### src/rtl/pipe_pkg.sv
// Shared definitions for the pipeline sequencing controller.
package pipe_pkg;

  typedef enum logic [0:0] {
    RUN      = 1'b0,
    MEM_WAIT = 1'b1
  } state_e;

  // Register x0 is hardwired to zero and can never carry a dependency.
  localparam int unsigned REG_ZERO = 0;

  // Instruction word that IF/ID loads when it is flushed.
  localparam logic [31:0] NOP_INSTR = 32'h0000_0000;

endpackage

### src/rtl/sat_counter.sv
// Saturating up-counter: holds at all-ones instead of wrapping.
module sat_counter #(
  parameter int CNT_W = 32
) (
  input  logic             clk,
  input  logic             rst_n,
  input  logic             inc_i,
  output logic [CNT_W-1:0] cnt_o
);

  logic [CNT_W-1:0] cnt_q, cnt_d;

  // Next value: step by one unless already saturated.
  always_comb begin
    cnt_d = cnt_q;
    if (inc_i && (cnt_q != {CNT_W{1'b1}})) cnt_d = cnt_q + 1'b1;
  end

  // Count register, cleared by reset.
  always_ff @(posedge clk or negedge rst_n) begin
    if (!rst_n) cnt_q <= '0;
    else        cnt_q <= cnt_d;
  end

  assign cnt_o = cnt_q;

endmodule

### src/rtl/hazard_ctrl.sv
// Pipeline sequencing controller: memory-wait freeze, load-use stall and
// taken-branch flush, resolved in that priority, plus stall/flush counters.
module hazard_ctrl
  import pipe_pkg::*;
#(
  parameter int REG_AW = 5,
  parameter int CNT_W  = 32
) (
  input  logic              clk,
  input  logic              rst_n,
  input  logic              id_valid,
  input  logic [REG_AW-1:0] id_rs1,
  input  logic [REG_AW-1:0] id_rs2,
  input  logic              id_uses_rs2,
  input  logic              ex_memread,
  input  logic [REG_AW-1:0] ex_rd,
  input  logic              id_branch_taken,
  input  logic              mem_req,
  input  logic              mem_ready,
  output logic              pc_write,
  output logic              IF_stall,
  output logic              IF_flush,
  output logic              ID_EX_bubble,
  output logic              pipe_freeze,
  output logic [CNT_W-1:0]  stall_cnt,
  output logic [CNT_W-1:0]  flush_cnt
);

  state_e state_q, state_d;
  logic   load_use;
  logic   branch_flush;

  // A load in EX feeding a source read in ID; x0 never creates a dependency.
  always_comb begin
    load_use = id_valid && ex_memread && (ex_rd != REG_AW'(REG_ZERO)) &&
               ((ex_rd == id_rs1) || (id_uses_rs2 && (ex_rd == id_rs2)));
    branch_flush = id_valid && id_branch_taken;
  end

  // Control outputs and next state; a stall always suppresses a flush, so
  // IF_stall and IF_flush are mutually exclusive on every path.
  always_comb begin
    state_d      = state_q;
    pc_write     = 1'b1;
    IF_stall     = 1'b0;
    IF_flush     = 1'b0;
    ID_EX_bubble = 1'b0;
    pipe_freeze  = 1'b0;
    if (!rst_n) begin
      // Reset drives a NOP into IF/ID and a bubble into ID/EX.
      state_d      = RUN;
      pc_write     = 1'b0;
      IF_flush     = 1'b1;
      ID_EX_bubble = 1'b1;
    end else begin
      case (state_q)
        RUN: begin
          if (mem_req && !mem_ready) begin
            // Multi-cycle access: freeze everything until memory answers.
            state_d     = MEM_WAIT;
            pipe_freeze = 1'b1;
            pc_write    = 1'b0;
            IF_stall    = 1'b1;
          end else if (load_use) begin
            // One-cycle stall; the load moves on to MEM and can forward.
            pc_write     = 1'b0;
            IF_stall     = 1'b1;
            ID_EX_bubble = 1'b1;
          end else if (branch_flush) begin
            IF_flush = 1'b1;
          end
        end
        MEM_WAIT: begin
          // Hazard and branch inputs are stale while frozen; ignore them.
          pipe_freeze = 1'b1;
          pc_write    = 1'b0;
          IF_stall    = 1'b1;
          if (mem_ready) state_d = RUN;
        end
        default: state_d = RUN;
      endcase
    end
  end

  // State register; reset aborts any outstanding memory wait.
  always_ff @(posedge clk or negedge rst_n) begin
    if (!rst_n) state_q <= RUN;
    else        state_q <= state_d;
  end

  sat_counter #(.CNT_W(CNT_W)) u_stall_cnt (
    .clk   (clk),
    .rst_n (rst_n),
    .inc_i (!pc_write),
    .cnt_o (stall_cnt)
  );

  sat_counter #(.CNT_W(CNT_W)) u_flush_cnt (
    .clk   (clk),
    .rst_n (rst_n),
    .inc_i (IF_flush),
    .cnt_o (flush_cnt)
  );

endmodule

### config.mk
export PLATFORM = ihp-sg13g2
export DESIGN_NAME = hazard_ctrl
export DESIGN_NICKNAME = d
export VERILOG_FILES = /design/src/rtl/pipe_pkg.sv /design/src/rtl/sat_counter.sv /design/src/rtl/hazard_ctrl.sv
export SDC_FILE = /design/constraint.sdc
export NUM_CORES = 1
export LEC_CHECK = 0
export BUFFER_PORTS_ARGS = -buffer_cell sg13g2_buf_2
export CAP_MARGIN = 5
export CORE_MARGIN = 17
export CORE_UTILIZATION = 40
export DETAILED_ROUTE_END_ITERATION = 10
export PLACE_DENSITY = 0.63
export SYNTH_ARGS = -nofsm -noshare
export SYNTH_HDL_FRONTEND = slang
export SYNTH_SLANG_ARGS = --single-unit
export TNS_END_PERCENT = 10
### constraint.sdc
create_clock -name clk -period 2.15 [get_ports clk]
set_input_delay 0.43 -clock clk [delete_from_list [all_inputs] [get_ports clk]]
set_output_delay 0.43 -clock clk [all_outputs]
set_load 0.02 [all_outputs]
### ihp-sg13g2_excerpts/config.mk
# From ihp-sg13g2/config.mk (excerpt)
# The design's config.mk overrides what is set with ?=.
export DONT_USE_CELLS += \
sg13g2_lgcp_1 \
sg13g2_sighold \
sg13g2_slgcp_1 \
sg13g2_dfrbp_2
export IO_PLACER_V ?= Metal2
export IO_PLACER_H ?= Metal3
export MIN_ROUTING_LAYER    ?= Metal2
export MAX_ROUTING_LAYER    ?= Metal5
### ihp-sg13g2_excerpts/tech.lef
# From ihp-sg13g2/lef/sg13g2_tech.lef (excerpt)
LAYER Metal1
  TYPE ROUTING ;
  DIRECTION HORIZONTAL ;
  PITCH 0.42 ;
  WIDTH 0.16 ;
END Metal1
LAYER Metal2
  TYPE ROUTING ;
  DIRECTION VERTICAL ;
  PITCH 0.48 ;
  WIDTH 0.20 ;
END Metal2
LAYER Metal3
  TYPE ROUTING ;
  DIRECTION HORIZONTAL ;
  PITCH 0.42 ;
  WIDTH 0.20 ;
END Metal3
LAYER Metal4
  TYPE ROUTING ;
  DIRECTION VERTICAL ;
  PITCH 0.48 ;
  WIDTH 0.20 ;
END Metal4
LAYER Metal5
  TYPE ROUTING ;
  DIRECTION HORIZONTAL ;
  PITCH 0.42 ;
  WIDTH 0.20 ;
END Metal5
# From ihp-sg13g2/lef/sg13g2_stdcell.lef (excerpt)
SITE CoreSite
  CLASS CORE ;
  SIZE 0.48 BY 3.78 ;
END CoreSite
### ihp-sg13g2_excerpts/setRC.tcl
# From ihp-sg13g2/setRC.tcl (excerpt)
# kohm/um and pF/um, for estimates until the routed wires are extracted.
set_layer_rc -layer Metal2 -resistance 2.53519E-03 -capacitance 1.69121E-04
set_layer_rc -layer Metal3 -resistance 1.54329E-03 -capacitance 1.82832E-04
set_layer_rc -layer Metal4 -resistance 6.31424E-04 -capacitance 1.66454E-04
set_layer_rc -layer Metal5 -resistance 6.84051E-04 -capacitance 8.57431E-05
set_wire_rc -signal -resistance 2.07259E-03 -capacitance 1.73072E-04
set_wire_rc -clock -resistance 2.48603E-03 -capacitance 1.44812E-04
### ihp-sg13g2_excerpts/cells.lib
/* Excerpt of the cell library that the flow read, with its values unchanged. It holds, for a
   selection of cell families, the type with the most total area after synthesis. Some cells of the
   worst setup path after layout are included. Some of that path's arcs have their delay table, with
   only the index points near the path's slews and loads. Of an arc's conditions, only those that
   set its delay on the path are kept. Everything else is left out. */
/* ihp-sg13g2/lib/sg13g2_stdcell_typ_1p20V_25C.lib */
library (sg13g2_stdcell_typ_1p20V_25C) {
  delay_model : table_lookup;
  capacitive_load_unit (1,pf);
  leakage_power_unit : "1pW";
  time_unit : "1ns";
  voltage_unit : "1V";
  input_threshold_pct_fall : 50;
  input_threshold_pct_rise : 50;
  nom_temperature : 25;
  nom_voltage : 1.2;
  output_threshold_pct_fall : 50;
  output_threshold_pct_rise : 50;
  slew_lower_threshold_pct_fall : 20;
  slew_lower_threshold_pct_rise : 20;
  slew_upper_threshold_pct_fall : 80;
  slew_upper_threshold_pct_rise : 80;
  operating_conditions (sg13g2_stdcell_typ_1p20V_25C) {
    process : 1;
    temperature : 25;
    voltage : 1.2;
  }
  lu_table_template (TIMING_DELAY_7x7ds1) {
    variable_1 : input_net_transition;
    variable_2 : total_output_net_capacitance;
  }
  cell (sg13g2_a22oi_1) {
    area : 10.8486;
    pin (Y) {
      direction : "output";
      function : "!((A1*A2)+(B1*B2))";
      timing () {
        related_pin : "B1";
        timing_sense : negative_unate;
        timing_type : combinational;
        when : "(A1 * !A2)";
        cell_fall (TIMING_DELAY_7x7ds1) {
          index_1 ("0.0966, 0.174");
          index_2 ("0.001, 0.0234");
          values ( \
            "0.0650739, 0.169775", \
            "0.0807496, 0.201356" \
          );
        }
      }
    }
    pin (A1) {
      direction : "input";
      capacitance : 0.00310361;
    }
    pin (A2) {
      direction : "input";
      capacitance : 0.00309569;
    }
    pin (B1) {
      direction : "input";
      capacitance : 0.00303787;
    }
    pin (B2) {
      direction : "input";
      capacitance : 0.00301539;
    }
  }
  cell (sg13g2_and2_1) {
    area : 9.072;
    cell_leakage_power : 137.61;
    pin (X) {
      direction : "output";
      function : "(A*B)";
    }
    pin (A) {
      direction : "input";
      capacitance : 0.00254256;
    }
    pin (B) {
      direction : "input";
      capacitance : 0.00253612;
    }
  }
  cell (sg13g2_buf_2) {
    area : 9.072;
    pin (X) {
      direction : "output";
      function : "A";
      timing () {
        related_pin : "A";
        timing_sense : positive_unate;
        timing_type : combinational;
        cell_fall (TIMING_DELAY_7x7ds1) {
          index_1 ("0.0186, 0.0966");
          index_2 ("0.001, 0.0468");
          values ( \
            "0.0610477, 0.122568", \
            "0.0973287, 0.160149" \
          );
        }
      }
    }
    pin (A) {
      direction : "input";
      capacitance : 0.00261926;
    }
  }
  cell (sg13g2_dfrbpq_1) {
    area : 48.9888;
    cell_leakage_power : 510.516;
    pin (Q) {
      direction : "output";
      function : "IQ";
    }
    pin (CLK) {
      direction : "input";
      capacitance : 0.00276968;
    }
    pin (D) {
      direction : "input";
      capacitance : 0.00141962;
    }
    pin (RESET_B) {
      direction : "input";
      capacitance : 0.00508666;
    }
    ff (IQ,IQN) {
      clear : "RESET_B'";
      clocked_on : "CLK";
      next_state : "D";
    }
  }
  cell (sg13g2_inv_1) {
    area : 5.4432;
    pin (Y) {
      direction : "output";
      function : "!(A)";
      timing () {
        related_pin : "A";
        timing_sense : negative_unate;
        timing_type : combinational;
        cell_fall (TIMING_DELAY_7x7ds1) {
          index_1 ("0.3294, 0.6408");
          index_2 ("0.001, 0.0234");
          values ( \
            "0.0639681, 0.20284", \
            "0.0825663, 0.278092" \
          );
        }
      }
    }
    pin (A) {
      direction : "input";
      capacitance : 0.00286745;
    }
  }
  cell (sg13g2_nand4_1) {
    area : 10.8864;
    cell_leakage_power : 91.5718;
    pin (Y) {
      direction : "output";
      function : "!(A*B*C*D)";
    }
    pin (A) {
      direction : "input";
      capacitance : 0.00287103;
    }
    pin (B) {
      direction : "input";
      capacitance : 0.00301034;
    }
    pin (C) {
      direction : "input";
      capacitance : 0.00302907;
    }
    pin (D) {
      direction : "input";
      capacitance : 0.00299934;
    }
  }
  cell (sg13g2_nor3_1) {
    area : 9.072;
    cell_leakage_power : 95.0841;
    pin (Y) {
      direction : "output";
      function : "!(A+B+C)";
    }
    pin (A) {
      direction : "input";
      capacitance : 0.00301098;
    }
    pin (B) {
      direction : "input";
      capacitance : 0.00302226;
    }
    pin (C) {
      direction : "input";
      capacitance : 0.00289876;
    }
  }
  cell (sg13g2_o21ai_1) {
    area : 9.072;
    pin (Y) {
      direction : "output";
      function : "!((A1+A2)*B1)";
      timing () {
        related_pin : "A1";
        timing_sense : negative_unate;
        timing_type : combinational;
        cell_rise (TIMING_DELAY_7x7ds1) {
          index_1 ("0.0186, 0.0966, 0.174");
          index_2 ("0.0234, 0.039, 0.0648, 0.108");
          values ( \
            "0.223627, 0.330984, 0.508018, 0.804765", \
            "0.256032, 0.363672, 0.540956, 0.837477", \
            "0.283765, 0.391799, 0.569293, 0.86581" \
          );
        }
      }
    }
    pin (A1) {
      direction : "input";
      capacitance : 0.00337155;
    }
    pin (A2) {
      direction : "input";
      capacitance : 0.0033406;
    }
    pin (B1) {
      direction : "input";
      capacitance : 0.00320963;
    }
  }
  cell (sg13g2_xnor2_1) {
    area : 14.5152;
    cell_leakage_power : 194.767;
    pin (Y) {
      direction : "output";
      function : "!(A^B)";
    }
    pin (A) {
      direction : "input";
      capacitance : 0.00562179;
    }
    pin (B) {
      direction : "input";
      capacitance : 0.00508831;
    }
  }
  cell (sg13g2_xor2_1) {
    area : 14.5152;
    pin (X) {
      direction : "output";
      function : "(A^B)";
      timing () {
        related_pin : "A";
        timing_sense : positive_unate;
        timing_type : combinational;
        when : "!B";
        cell_fall (TIMING_DELAY_7x7ds1) {
          index_1 ("0.0186, 0.0966, 0.174");
          index_2 ("0.001, 0.0234");
          values ( \
            "0.0876569, 0.14919", \
            "0.116582, 0.179129", \
            "0.136023, 0.200303" \
          );
        }
      }
    }
    pin (A) {
      direction : "input";
      capacitance : 0.00574527;
    }
    pin (B) {
      direction : "input";
      capacitance : 0.00513561;
    }
  }
}
== Word-level counts from Yosys, hierarchy flattened ==
Index checks and enable logic that the tools add are counted.
Word-level totals
  register bits after elaboration: 65
  output and inout port bits: 69
  input bits: 23
Cells by class
  mux-type cells: 22
  add/sub/neg operators: 2
  equal/unequal tests: 4
  reductions and logical operators: 12
  bitwise operators: 1
Operators with widths (count)
  adder 32 x 1 -> 32 bit, second input constant: 2
  != test 32 bit, second input constant: 2
  2-to-1 mux 1 bit: 18
  == test 5 bit: 2
  logical AND 1 bit: 8
  case mux 1 bit (2 select lines): 4
  nonzero test 5 bit: 1
  zero test 1 bit: 2
  logical OR 1 bit: 1
  NOT 1 bit: 1

== Logic depth before layout (Yosys ltp) ==
  word-level depth: 10
  depth in mapped cells: 8

== By module ==
From an unflattened synthesis, not the netlist that was laid out.
Unflattened totals
  cell total of the unflattened synthesis: 333
  area total of the unflattened synthesis: 5998.3 um^2
By module, submodules not included
  sat_counter: instances 2, cells an instance 150, seq. area each 1567.6 um^2, area each 2794.1 um^2
  hazard_ctrl: instances 1, cells an instance 33, seq. area each 49.0 um^2, area each 410.0 um^2

== Least setup slack after synthesis ==
OpenSTA, ideal clock, no wires.
  path type: input-to-output
  start: in ex_rd[0]
  end: out IF_flush
  buffers on the path: 2
  cell stages on the path: 7
  slack: 0.453 ns
  arrival: 1.267 ns
  path through: xor2_1 -> nor4_1 -> a22oi_1 -> o21ai_1 -> buf_1 -> buf_1 -> inv_1
On the way
  cells in the longest elaborated chain, start to end: 8
  elaborated cells on any way between the ends: 11
Ends and longest elaborated chain
  from (decl): line hazard_ctrl.sv:16  | input logic [REG_AW-1:0] ex_rd,
  == test 5 bit: line hazard_ctrl.sv:36  | ((ex_rd == id_rs1) || (id_uses_rs2 && (ex_rd == id_rs2)));
  logical AND 1 bit: line hazard_ctrl.sv:36
  logical OR 1 bit: line hazard_ctrl.sv:36
  logical AND 1 bit *: line hazard_ctrl.sv:35  | load_use = id_valid && ex_memread && (ex_rd != REG_AW'(REG_ZERO)) &&
  2-to-1 mux 1 bit *: line hazard_ctrl.sv:64  | end else if (load_use) begin
  2-to-1 mux 1 bit *: line hazard_ctrl.sv:58  | if (mem_req && !mem_ready) begin
  2-to-1 mux 1 bit *: line hazard_ctrl.sv:56  | case (state_q)
  2-to-1 mux 1 bit *: line hazard_ctrl.sv:49  | if (!rst_n) begin
  to (decl): line hazard_ctrl.sv:22  | output logic IF_flush,
Mark *: on every way between the ends. The rest lies on a longest branch, timed or not.

== Final worst setup path ==
Ends and elaborated chain as after synthesis.

== Cells and area after synthesis, for the excerpt's cell types ==
Cells by type
  dfrbpq_1: count 65, area of all instances 3184.3 um^2
  xnor2_1: count 43, area of all instances 624.2 um^2
  xor2_1: count 26, area of all instances 377.4 um^2
  nand4_1: count 27, area of all instances 293.9 um^2
  nor3_1: count 21, area of all instances 190.5 um^2
  and2_1: count 15, area of all instances 136.1 um^2
  inv_1: count 17, area of all instances 92.5 um^2
  buf_2: count 3, area of all instances 27.2 um^2
  o21ai_1: count 3, area of all instances 27.2 um^2
  a22oi_1: count 1, area of all instances 10.8 um^2
  other types (17): count 101, area of all instances 983.4 um^2
  all cells: count 322, area of all instances 5947.6 um^2

== Worst setup path after layout, arc by arc ==
Extracted parasitics: loads include the wires, and delays are computed at the effective capacitance, not at the whole load.
Start of the path
  path type: input-to-output
  arrival at the input port: 0.4300 ns
Arcs
  buf_2: pins A->X, edges fall->fall, input wire delay 0.0000 ns, input transition 0.0001 ns, output load 0.0188 pF, cell delay 0.0762 ns
  xor2_1: pins A->X, edges fall->fall, input wire delay 0.0002 ns, input transition 0.0401 ns, output load 0.0050 pF, cell delay 0.1067 ns
  nor4_1: pins A->Y, edges fall->rise, input wire delay 0.0000 ns, input transition 0.0511 ns, output load 0.0043 pF, cell delay 0.1663 ns
  a22oi_1: pins B1->Y, edges rise->fall, input wire delay 0.0000 ns, input transition 0.1349 ns, output load 0.0131 pF, cell delay 0.1335 ns
  o21ai_1: pins A1->Y, edges fall->rise, input wire delay 0.0002 ns, input transition 0.1062 ns, output load 0.0401 pF, cell delay 0.3741 ns
  inv_1: pins A->Y, edges rise->fall, input wire delay 0.0009 ns, input transition 0.4142 ns, output load 0.0032 pF, cell delay 0.0838 ns
  buf_2: pins A->X, edges fall->fall, input wire delay 0.0000 ns, input transition 0.0691 ns, output load 0.0228 pF, cell delay 0.1140 ns
At the end point
  arrival: 1.4864 ns
  required time: 1.7200 ns
  slack: 0.2336 ns

==> flow_summary.ini <==
[cts]
cts.sink_count = 65
clockBufferDepth = 2
cts-htree-levels = 4
clkLatencyLatePin_ps = 340
cts_tree = done
numCtsBuffers = 17
post-cts-setup-buffers = 0
cts.clk_slew.worst_paths_ps = 30
ctsResizeCount = 0
cts_root_buf = buf_4
hold_buffers = 0

[finish]
diodes = 0
final_cell_mix = buf_2 (92), dfrbpq_1 (65), xnor2_1 (43)
fill_cells = 829
multi_input_area_um2 = 2560
drive_gt1_share_pct = 24.2
layout_commonest_cell = buf_2
finalInstanceArea_um2 = 7320
area_growth_pct = 23.0
final_nets = 465
register_area_um2 = 3180

[sta]
max_freq_mhz = 522
setup_violations = 0
hold_viol = 0
finClkSkew_ps = 8.06
setup_tns_ps = 0
relSlewSlack_pct = 83.5
min_period_ps = 1920
drv_slew = 0
fin_crit_sh_pct = 89.1
worst_pin_slew_ps = 414
drv_fanout = 1
rsz0062_at_grt = false

[worst_setup_path]
cp_max_fo = 8
cpMostUsedCell = buf_2
critPathSlowestCell = o21ai_1
crit_cells = 7
worst_setup_path_end_kind = output port
required_ps = 1720
reg2reg_depth = 6
rrSetupSlack_ps = 480
critPathLaunchType = input pin
crit_type = input pin to output port
r2r_start = u_stall_cnt.cnt_o[7]$_DFFE_PN0P_
critPathArrivalTime_ps = 1490
critPathBufInv = 3
crit_chain = buf_2 > xor2_1 > nor4_1 > a22oi_1 > o21ai_1 > inv_1 > buf_2
slowest_delay_ps = 370
r2r_end = u_stall_cnt.cnt_o[27]$_DFFE_PN0P_
path_delay_family = compound AO/OA/AOI/OAI gates

[outcome]
violations = max-fanout violations
status = complete, but fails checks

[synth]
synth_cell_types = 27
netlist_instances = 322
synth.area.top_cells = dfrbpq_1 (54%), xnor2_1 (10%), xor2_1 (6.3%)
syn_nets = 345
ys_ff_latch = 65
synth.top_cell.area_share_pct = 53.5
yosysSeqAreaShare_pct = 53.5
synth_top_cell_by_area = dfrbpq_1
avgSynthCellArea_um2 = 18.5
syn-cell-area_um2 = 5950
yosysWarnings = 1

[floorplan]
top_level_ports = 92
floorplan.initialDensity_pct = 41.8
die_h_um = 156
rows = 31
dieWidth_um = 156
die_area_um2 = 24300
core_area_um2 = 14200
tapCellCount = 0

[hold_path]
hold_end = state_q$_DFF_PN0_
min_from = mem_ready
min_path_type = input pin to flip-flop
hold_depth = 2

[placed_design]
gp_congestion = 0.577
hpwlAfterDp_mm = 8.97
place_area_um2 = 6840
port_buffers = 91

[global_route]
track_usage_pct = 6.70
grt_max_degree = 17
grt_pass1_wl_mm = 18.4
grt_util_metal3_pct = 11.0
grt_overflow = 0
antenna_found_initial = 0
metal4_usage_pct = 0
use_metal2_pct = 16.3
top_usage_layer = Metal2
grt_pass1_vias = 2860

[route]
ant_nets = 0
drc = 0
routed_via_density = 5.87
routed_wl_mm = 11.4
via_count = 2673
wl_per_cell_um = 25.1
drt_iter0_markers = 139
drt_pre_antenna_iters = 4

[power_and_ir_drop]
ir_worst_vdd_uv = 4690
power.leakage_nw = 469
p_per_area_nw_per_um2 = 473

[flow_run]
drv_cap = 0
## sequential cells by signal, indices dropped and copies added, names as in the netlist
signal,count
state_q,1
u_flush_cnt.cnt_o,32
u_stall_cnt.cnt_o,32
## kinds of logic after synthesis
| logic type | count (synthesis) | share of synthesized area (%) |
|---|---|---|
| XOR/XNOR | 69 | 16.8 |
| AO/OA/AOI/OAI | 9 | 1.59 |
| flip-flops | 65 | 53.5 |
| AND/OR/NAND/NOR | 146 | 24.1 |
| buffers and inverters | 31 | 3.36 |
| multiplexers | 2 | 0.610 |
## cell usage after synthesis
| cell | instances |
|---|---|
| or2_1 | 3 |
| or3_1 | 3 |
| a22oi_1 | 1 |
| mux2_1 | 2 |
| nor3_1 | 21 |
| dfrbpq_1 | 65 |
| nor2_1 | 10 |
| buf_1 | 11 |
| inv_1 | 17 |
| a21oi_1 | 2 |
| nor4_1 | 17 |
| nand3_1 | 19 |
| xnor2_1 | 43 |
| nand2_1 | 15 |
| and2_1 | 15 |
| nand4_1 | 27 |
| nor2b_1 | 2 |
| buf_2 | 3 |
| nand3b_1 | 1 |
| or4_1 | 2 |
| nor4_2 | 1 |
| xor2_1 | 26 |
| o21ai_1 | 3 |
| a21o_1 | 3 |
| and3_1 | 2 |
| and4_1 | 5 |
| nand2b_1 | 3 |
## layer usage
metal   vias up  wire, um
Metal1     1423         -
Metal2     1220      6000
Metal3       30      5300
Metal4        0       120
Metal5        -         0
## power breakdown
group | switching, W | internal (W)
registers | 0.000128 | 0.00188
clock network | 0.000353 | 0.000581
logic | 0.000295 | 0.000226
## metrics by stage
| step | hold slack [ps] | total power (W) | utilization (%) | instances | setup slack [ps] |
|---|---|---|---|---|---|
| after floorplan | 283 | 0.00229 | - | 322 | 453 |
| after global placement | 278 | 0.00253 | 48.1 | 423 | 220 |
| after detailed placement | 281 | 0.00255 | 48.1 | 423 | 212 |
| after CTS | 206 | 0.00349 | 51.4 | 455 | 234 |
| after global routing | 201 | 0.00361 | 51.4 | 455 | 89.6 |
| final | 224 | 0.00346 | 51.4 | 455 | 234 |
## worst max-delay path by stage
stage	startpoint	endpoint	slack (ps)
2_1_floorplan	ex_rd[0]	IF_flush	450
3_5_place_dp	ex_rd[0]	u_stall_cnt.cnt_o[21]$_DFFE_PN0P_	210
3_3_place_gp	ex_rd[0]	u_stall_cnt.cnt_o[20]$_DFFE_PN0P_	220
5_1_grt	ex_rd[0]	IF_flush	90
6_report	ex_rd[0]	IF_flush	230
4_1_cts	ex_rd[0]	IF_flush	230
## cell type report
class                           count  share of cell area, %
Clock buffer                       17                   5.36
Sequential cell                    65                   43.5
Timing Repair Buffer              115                   13.7
Clock inverter                     15                   1.12
Inverter                           17                   1.26
Multi-Input combinational cell    226                   35.0
Note: power is estimated with default switching activity, not from simulation.
